`src/rtl/hadamard_pkg.sv`:
```
// rtl/hadamard_pkg.sv - shared types and constants for the hadamard unit
package hadamard_pkg;

    typedef enum logic [1:0] {
        ST_IDLE,
        ST_RUN,
        ST_DONE,
        ST_ACK
    } state_t;

    typedef enum logic [1:0] {
        FP_NORMAL,
        FP_ZERO,
        FP_INF,
        FP_NAN
    } fp_class_t;

    localparam int          EXP_BIAS = 127;
    localparam int          EXP_W    = 8;
    localparam int          MANT_W   = 23;
    localparam logic [31:0] QNAN     = 32'h7FC00000;
    localparam int          MUL_LAT  = 3;

    localparam int CTRL_START = 0;
    localparam int CTRL_ACK   = 1;
    localparam int STAT_DONE  = 0;
    localparam int STAT_ACKED = 1;

    typedef struct packed {
        logic              sign;
        logic [EXP_W-1:0]  exp;
        logic [MANT_W-1:0] mant;
    } fp32_t;

    // Denormals count as zero: the multiplier flushes them on input.
    function automatic fp_class_t classify(input fp32_t f);
        if (f.exp == '0)
            return FP_ZERO;
        else if (f.exp == '1)
            return (f.mant == '0) ? FP_INF : FP_NAN;
        else
            return FP_NORMAL;
    endfunction

endpackage

```
`src/rtl/fp32_mul.sv`:
```
// rtl/fp32_mul.sv - three-stage pipelined FP32 multiplier, round-to-nearest-even, FTZ
module fp32_mul
    import hadamard_pkg::*;
(
    input  logic        clk,
    input  logic        reset,
    input  logic        in_valid,
    input  logic [31:0] a,
    input  logic [31:0] b,
    output logic        out_valid,
    output logic [31:0] result
);

    fp32_t     fa, fb;
    fp_class_t ca, cb, c_in;
    logic [47:0] ma_ext, mb_ext;

    assign fa     = a;
    assign fb     = b;
    assign ca     = classify(fa);
    assign cb     = classify(fb);
    assign ma_ext = {24'b0, 1'b1, fa.mant};
    assign mb_ext = {24'b0, 1'b1, fb.mant};

    always_comb begin
        c_in = FP_NORMAL;
        if (ca == FP_NAN || cb == FP_NAN ||
            (ca == FP_INF && cb == FP_ZERO) || (ca == FP_ZERO && cb == FP_INF))
            c_in = FP_NAN;
        else if (ca == FP_INF || cb == FP_INF)
            c_in = FP_INF;
        else if (ca == FP_ZERO || cb == FP_ZERO)
            c_in = FP_ZERO;
    end

    logic               s1_valid, s1_sign;
    fp_class_t          s1_class;
    logic [47:0]        s1_prod;
    logic signed [10:0] s1_exp;

    always_ff @(posedge clk) begin
        if (reset) begin
            s1_valid <= 1'b0;
            s1_sign  <= 1'b0;
            s1_class <= FP_ZERO;
            s1_prod  <= '0;
            s1_exp   <= '0;
        end else begin
            s1_valid <= in_valid;
            s1_sign  <= fa.sign ^ fb.sign;
            s1_class <= c_in;
            s1_prod  <= ma_ext * mb_ext;
            s1_exp   <= $signed({3'b0, fa.exp}) + $signed({3'b0, fb.exp}) - 11'sd127;
        end
    end

    // The product of two [1,2) mantissas lies in [1,4): at most one normalising shift.
    logic               norm, guard, sticky, round_up;
    logic [22:0]        mant_t;
    logic [23:0]        mant_r;
    logic signed [10:0] exp_n;

    always_comb begin
        norm     = s1_prod[47];
        mant_t   = norm ? s1_prod[46:24] : s1_prod[45:23];
        guard    = norm ? s1_prod[23] : s1_prod[22];
        sticky   = norm ? (|s1_prod[22:0]) : (|s1_prod[21:0]);
        round_up = guard & (sticky | mant_t[0]);
        mant_r   = {1'b0, mant_t} + {23'b0, round_up};
        exp_n    = s1_exp + $signed({10'b0, norm}) + $signed({10'b0, mant_r[23]});
    end

    logic               s2_valid, s2_sign;
    fp_class_t          s2_class;
    logic [22:0]        s2_mant;
    logic signed [10:0] s2_exp;

    always_ff @(posedge clk) begin
        if (reset) begin
            s2_valid <= 1'b0;
            s2_sign  <= 1'b0;
            s2_class <= FP_ZERO;
            s2_mant  <= '0;
            s2_exp   <= '0;
        end else begin
            s2_valid <= s1_valid;
            s2_sign  <= s1_sign;
            s2_class <= s1_class;
            s2_mant  <= mant_r[22:0];
            s2_exp   <= exp_n;
        end
    end

    logic [31:0] packed_res;

    always_comb begin
        packed_res = {s2_sign, 31'b0};
        case (s2_class)
            FP_NAN:  packed_res = QNAN;
            FP_INF:  packed_res = {s2_sign, 8'hFF, 23'b0};
            FP_ZERO: packed_res = {s2_sign, 31'b0};
            default: begin
                if (s2_exp >= 11'sd255)
                    packed_res = {s2_sign, 8'hFF, 23'b0};
                else if (s2_exp <= 11'sd0)
                    packed_res = {s2_sign, 31'b0};
                else
                    packed_res = {s2_sign, s2_exp[7:0], s2_mant};
            end
        endcase
    end

    always_ff @(posedge clk) begin
        if (reset) begin
            out_valid <= 1'b0;
            result    <= '0;
        end else begin
            out_valid <= s2_valid;
            result    <= packed_res;
        end
    end

endmodule

```
`src/rtl/hadamard_unit.sv`:
```
// rtl/hadamard_unit.sv - streams A[i]*B[i] from two BRAMs into a product BRAM
module hadamard_unit
    import hadamard_pkg::*;
#(
    parameter int BRAM_WIDTH = 32,
    parameter int WORD_BYTES = 4,
    parameter int ADDR_WIDTH = 12
) (
    input  logic                  clk,
    input  logic                  reset,
    input  logic [31:0]           ps_control,
    output logic [31:0]           pl_status,
    output logic [ADDR_WIDTH-1:0] bram_addr_a,
    output logic [ADDR_WIDTH-1:0] bram_addr_b,
    output logic [ADDR_WIDTH-1:0] bram_addr_product,
    input  logic [BRAM_WIDTH-1:0] bram_rddata_a,
    input  logic [BRAM_WIDTH-1:0] bram_rddata_b,
    input  logic [BRAM_WIDTH-1:0] bram_rddata_product,
    output logic [BRAM_WIDTH-1:0] bram_wrdata_a,
    output logic [BRAM_WIDTH-1:0] bram_wrdata_b,
    output logic [BRAM_WIDTH-1:0] bram_wrdata_product,
    output logic [WORD_BYTES-1:0] bram_we_a,
    output logic [WORD_BYTES-1:0] bram_we_b,
    output logic [WORD_BYTES-1:0] bram_we_product,
    output logic                  mult_out_valid
);

    localparam int N     = (2 ** ADDR_WIDTH) / WORD_BYTES;
    localparam int OFF_W = $clog2(WORD_BYTES);
    localparam int IDX_W = ADDR_WIDTH - OFF_W;
    localparam logic [IDX_W-1:0] LAST_IDX = IDX_W'(N - 1);

    state_t                  state;
    logic [IDX_W-1:0]        rd_idx, wr_idx;
    logic                    rd_issue, rd_valid_d;
    logic [ADDR_WIDTH-1:0]   addr_ab;
    logic [1:0]              status;
    logic                    mul_valid;
    logic [31:0]             mul_result;

    logic unused_inputs;
    assign unused_inputs = ^{bram_rddata_product, ps_control[31:2]};

    assign bram_addr_a   = addr_ab;
    assign bram_addr_b   = addr_ab;
    assign bram_wrdata_a = '0;
    assign bram_wrdata_b = '0;
    assign bram_we_a     = '0;
    assign bram_we_b     = '0;
    assign pl_status     = {30'b0, status};
    assign mult_out_valid = mul_valid;

    // Read data for an address issued in cycle t appears in cycle t+1, so the tag lags by one.
    fp32_mul u_mul (
        .clk       (clk),
        .reset     (reset),
        .in_valid  (rd_valid_d),
        .a         (bram_rddata_a[31:0]),
        .b         (bram_rddata_b[31:0]),
        .out_valid (mul_valid),
        .result    (mul_result)
    );

    always_ff @(posedge clk) begin
        if (reset) begin
            state               <= ST_IDLE;
            rd_idx              <= '0;
            wr_idx              <= '0;
            rd_issue            <= 1'b0;
            rd_valid_d          <= 1'b0;
            addr_ab             <= '0;
            bram_addr_product   <= '0;
            bram_wrdata_product <= '0;
            bram_we_product     <= '0;
            status              <= 2'b00;
        end else begin
            bram_we_product <= '0;
            rd_valid_d      <= rd_issue;
            case (state)
                ST_IDLE: begin
                    status <= 2'b00;
                    if (ps_control[CTRL_START]) begin
                        state    <= ST_RUN;
                        rd_idx   <= '0;
                        wr_idx   <= '0;
                        addr_ab  <= '0;
                        rd_issue <= 1'b1;
                    end
                end
                ST_RUN: begin
                    if (rd_issue) begin
                        if (rd_idx == LAST_IDX) begin
                            rd_issue <= 1'b0;
                        end else begin
                            rd_idx  <= rd_idx + IDX_W'(1);
                            addr_ab <= {rd_idx + IDX_W'(1), {OFF_W{1'b0}}};
                        end
                    end
                    if (mul_valid) begin
                        bram_we_product     <= '1;
                        bram_wrdata_product <= BRAM_WIDTH'(mul_result);
                        bram_addr_product   <= {wr_idx, {OFF_W{1'b0}}};
                        wr_idx              <= wr_idx + IDX_W'(1);
                        if (wr_idx == LAST_IDX)
                            state <= ST_DONE;
                    end
                end
                ST_DONE: begin
                    if (ps_control[CTRL_ACK]) begin
                        state  <= ST_ACK;
                        status <= 2'b11;
                    end else begin
                        status <= 2'b01;
                    end
                end
                default: begin
                    if (ps_control[1:0] == 2'b00) begin
                        state  <= ST_IDLE;
                        status <= 2'b00;
                    end else begin
                        status <= 2'b11;
                    end
                end
            endcase
        end
    end

endmodule

```
`config.mk`:
```
export PLATFORM = ihp-sg13g2
export DESIGN_NAME = hadamard_unit
export DESIGN_NICKNAME = d
export VERILOG_FILES = /design/src/rtl/hadamard_pkg.sv /design/src/rtl/fp32_mul.sv /design/src/rtl/hadamard_unit.sv
export SDC_FILE = /design/constraint.sdc
export NUM_CORES = 2
export LEC_CHECK = 0
export BUFFER_PORTS_ARGS = -buffer_cell sg13g2_buf_2
export CAP_MARGIN = 15
export CELL_PAD_IN_SITES_DETAIL_PLACEMENT = 1
export CELL_PAD_IN_SITES_GLOBAL_PLACEMENT = 1
export CORE_UTILIZATION = 49
export CTS_CLUSTER_SIZE = 6
export DETAILED_ROUTE_END_ITERATION = 10
export PLACE_DENSITY = 0.87
export SKIP_LAST_GASP = 1
export SYNTH_ARGS = -nofsm -noshare
export SYNTH_HDL_FRONTEND = slang
export SYNTH_HIERARCHICAL = 1
export SYNTH_SLANG_ARGS = --single-unit
export TNS_END_PERCENT = 30
```
`constraint.sdc`:
```
create_clock -name clk -period 5.4 [get_ports clk]
set_input_delay 1.08 -clock clk [delete_from_list [all_inputs] [get_ports clk]]
set_output_delay 1.08 -clock clk [all_outputs]
set_load 0.005 [all_outputs]
```
-- Word-level counts from Yosys, hierarchy flattened
Cells that the tools add are included.
- equality and inequality tests: 21
- multiplexer cells: 39
- $lt $le $gt $ge: 2
- bitwise logic cells: 4
- add/sub/neg operators: 7
- reductions and logical operators: 24
- $mul: 1
- operator list (kind ; count):
    $pmux W32 S3 ; 1
    $mux W31 ; 2
    $mul A24 B24 Y48 ; 1
    $logic_not A23 Y1 ; 2
    $mux W10 ; 4
    $pmux W10 S2 ; 2
    $mux W12 ; 3
    $mux W2 ; 13
    $add A23 B1 Y24 ; 1
    $pmux W12 S2 ; 1
    $mux W23 ; 1
    $reduce_or A23 Y1 ; 1
    $add A11 B2 Y11 ; 2
    $reduce_or A22 Y1 ; 1
    $add A10 B1 Y10 const B ; 2
    $eq A10 B10 Y1 const B ; 2
    $eq A8 B8 Y1 const B ; 2
    $logic_not A8 Y1 ; 2
    $eq A2 B2 Y1 const B ; 7
    $pmux W2 S3 ; 2
    $ge A11 B9 Y1 const B ; 1
    $le A11 B1 Y1 const B ; 1
    $sub A11 B8 Y11 const B ; 1
    $ne A2 B2 Y1 const B ; 5
    other kinds (20) ; 38
- input bits: 130
- flip-flop bits (word level): 218
- word-level logic and storage cells: 121

-- Longest topological paths before layout
- depth in word-level cells: 9
- mapped depth: 39

-- By module
The synthesis kept the hierarchy.
- modules (own cells, without submodules) (module ; cells each ; times used ; area an instance (µm²)):
    fp32_mul ; 5932 ; 1 ; 65901.8
    hadamard_unit ; 475 ; 1 ; 6722.2

-- Worst setup path before layout
OpenSTA, ideal clock, no wires.
- path type: input to register
- start: input port bram_rddata_a[4]
- end: register u_mul.s1_prod[47]
- required time: 5274 ps
- slack: 404 ps
- arrival time: 4870 ps
- cell stages on the path: 34
- path through: buf_8 > buf_16 > buf_4 > nand3b_1 > nand3_1 > a21o_1 > a221oi_1 > buf_1 > a21o_1 > buf_2 > a221oi_1 > nor4_1 > xor2_1 > xnor2_1 > xnor2_1 > xnor2_1 > buf_2 > nand2b_1 > a21o_1 > a221oi_1 > xor2_1 > xnor2_1 > or2_1 > nor4_2 > nor3_1 > nand2b_2 > a21oi_2 > o21ai_1 > a22oi_1 > a22oi_1 > nand2b_1 > a21oi_2 > o21ai_1 > a21oi_1
- cells in the longest elaborated chain, start to end: 1
- ends and longest elaborated chain (what ; RTL line ; text):
    start: declaration ; hadamard_unit.sv:16 ; input logic [BRAM_WIDTH-1:0] bram_rddata_a,
    $mul A24 B24 Y48 ; fp32_mul.sv:52 ; s1_prod <= ma_ext * mb_ext;
    end signal: assignment ; fp32_mul.sv:52 ;
    end: declaration ; fp32_mul.sv:38 ; logic [47:0] s1_prod;
Every way passes these cells.
A chain may end at the register's enable or synchronous reset.

-- Worst setup path in the final report
- start: input port bram_rddata_b[7]
- end: register u_mul.s1_prod[43]
- cells in the longest elaborated chain, start to end: 1
- ends and longest elaborated chain (what ; RTL line ; text):
    start: declaration ; hadamard_unit.sv:17 ; input logic [BRAM_WIDTH-1:0] bram_rddata_b,
    $mul A24 B24 Y48 ; fp32_mul.sv:52 ;
Every way passes these cells.

==> flow_summary.toml <==
[status]
status = "complete, but fails checks"
violations = "negative setup slack"

[global_routing]
grt_pass1_wl_um = 372000
grt-ovfl-total = 0
grt_max_degree = 9
track_usage_pct = 17.3
antenna_found_initial = 0
grt_pass1_vias = 50700

[die]
taps = 0
start_util_pct = 49.5
fp.dieArea_mm2 = 0.176
core_area_mm2 = 0.147
die_h_um = 420
die_w_um = 420
pin_count = 307
rows = 101

[synthesis]
yosys_warnings = 4
synth.distinct_cells = 41
synth_cells = 6407
ys_seq_elements = 202
syn_area_mm2 = 0.0726
synth_area_per_cell_um2 = 11.3
ys.flop_type = "dfrbpq_1"
seq_area_frac_synth_pct = 13.6

[layout]
final.fill_count = 11700
multi_input_area_mm2 = 0.0541
diodes = 0
final_common_cell = "buf_1"
syn_to_final_growth_pct = 19.8
final_nets = 8152
layout_common_cells = "buf_1 (1515), nand2_1 (982), xnor2_1 (724), o21ai_1 (607), nor2_1 (480)"
post_route_cells_drive_above_1_share_pct = 8.93
layout.area.seq_mm2 = 0.00990
fin_util_pct = 59.3

[placement]
gp_congestion = 0.497
io_buffers = 136
hpwl_um = 177000
dp_slack_ns = -0.458

[run]
cap_violations = 0

[clock_network]
cts_tree = "built"
htree_levels = 3
cts_made_buffers = 43
cts-hold-fix-buffers = 0
cts_root_buf = "buf_16"
path_clk_slew_ns = 0.03
clkLatencyLatePin_ns = 0.27
clock_path_buffers = 3
numClockSinks = 202

[timing]
fin_skew_ns = 0.0115
setup_viol = 20
drv_fanout = 0
period_share_pct = 115
final_hold_viol_count = 0
worst_slack_ns = -0.830
slew-limit-headroom_pct = 78.2
finalCriticalPeriod_ns = 6.23
hold_ws_ns = 0.254
max_freq_mhz = 161
drv_slew = 0
worst_pin_slew_ns = 0.546
rsz0062_at_grt = "yes"

[routing]
postRouteAntennaNets = 0
remaining_drc_errors = 0
drt-pass1-iter-count = 5
drt_iter0_markers = 7472
avgViaCountPerCell = 7.49
num_vias = 60100
wl_um = 295000
wire_per_inst_um = 36.8

[setup_path]
worstPathRequired_ns = 5.54
cp.arrival_ns = 6.37
slowest_delay_ns = 0.31
reg2reg_slack_ns = 1.33
crit_fanout = 8
cp-start-kind = "primary input"
slowest_stage = "o21ai_1"
criticalPathCategory = "primary input to register"
worst_setup_path_end_kind = "register"
cpMostUsedCell = "buf_1"

[hold_path]
hold_class = "register to register"
[synthesized netlist by cell type, types with 146 or more instances]
cell         n  area share (%)
dfrbpq_1   202              14
a22oi_1    169             2.5
nand3_1    157             2.0
inv_1      150             1.1
nand2_1   1008              10
a21o_1     157             2.7
buf_1      526             5.3
xnor2_1    724              14
o21ai_1    607             7.6
nor2_1     487             4.9
a21oi_1    449             5.6
and2_1     201             2.5
or2_1      146             1.8
xor2_1     271             5.4
[through the flow]
step | instance area, µm² | TNS, ns | cells
global placement | 81400 | -0.424 | 7663
floorplan | 74900 | 0 | 6714
finish | 87000 | -9.86 | 8027
global route | 87000 | -12.60 | 8027
detailed placement | 81400 | -3.62 | 7664
CTS | 84200 | -0.000680 | 7780
[logic make-up (layout without fill, tap and decap cells)]
| family | count (synthesis) | count (layout) | share of synthesized area (%) |
|---|---|---|---|
| muxes | 70 | 70 | 1.80 |
| other | 3 | 310 | 0.0300 |
| DFF | 202 | 202 | 13.6 |
| AOI/OAI and AO/OA | 1483 | 1483 | 20.5 |
| xor gates and xnor gates | 995 | 995 | 19.9 |
| buffers and inverters | 944 | 2257 | 12.6 |
| and+or+nand+nor | 2710 | 2710 | 31.6 |
[flip-flops by register name, summed over array words and instances (netlist names), 2 cells and up]
name                 flops
bram_addr_a             10
bram_addr_product       10
bram_wrdata_product     32
state                    2
status                   2
u_mul/result            32
u_mul/s1_class           2
u_mul/s1_exp            10
u_mul/s1_prod           48
u_mul/s2_class           2
u_mul/s2_exp            11
u_mul/s2_mant           23
wr_idx                  10
[area by class of cell]
| cell class | count | share of cell area (%) |
|---|---|---|
| inverter | 150 | 0.945 |
| sequential | 202 | 11.4 |
| multi-input combinational | 5258 | 62.2 |
| timing repair buffer | 2057 | 20.3 |
| clock inverter | 1 | 0.00834 |
| clock buffer | 49 | 2.56 |
| tie | 310 | 2.59 |
[what timing repair did]
item	CTS	global route
setup buffers	67	251
gates resized for setup	13	177
setup endpoints to repair	5	18
cloned	0	0
pin swaps	57	274
[critical path: cells and delay by family]
family                 cells  cell delay, ns
AO/OA/AOI/OAI              9            1.35
XOR/XNOR                   6            1.22
buffers and inverters     15            1.58
multiplexers               1            0.17
AND/OR/NAND/NOR            8            0.93
[per-layer routing]
metal | vias to the layer above | global-route usage (%) | wire (µm)
Metal1 | 24300 | - | -
Metal2 | 28100 | 46.6 | 129000
Metal3 | 7518 | 21.6 | 99300
Metal4 | 217 | 3.84 | 66200
Metal5 | - | 0.0154 | 1360
[worst paths after layout]
kind / from / end / depth (start not counted)
worst max-delay path: bram_rddata_b[7] / u_mul/s1_prod[43]$_SDFF_PP0_ / 39
worst min-delay path: u_mul/s2_mant[15]$_SDFF_PP0_ / u_mul/result[15]$_SDFF_PP0_ / 1
worst max register to register: u_mul/s1_prod[47]$_SDFF_PP0_ / u_mul/s2_exp[9]$_SDFF_PP0_ / 20
worst min register to register: u_mul/s2_mant[15]$_SDFF_PP0_ / u_mul/result[15]$_SDFF_PP0_ / 1
Power is not shown: default switching activity piles up to over one toggle a cycle in this logic, so the estimate is an artifact.
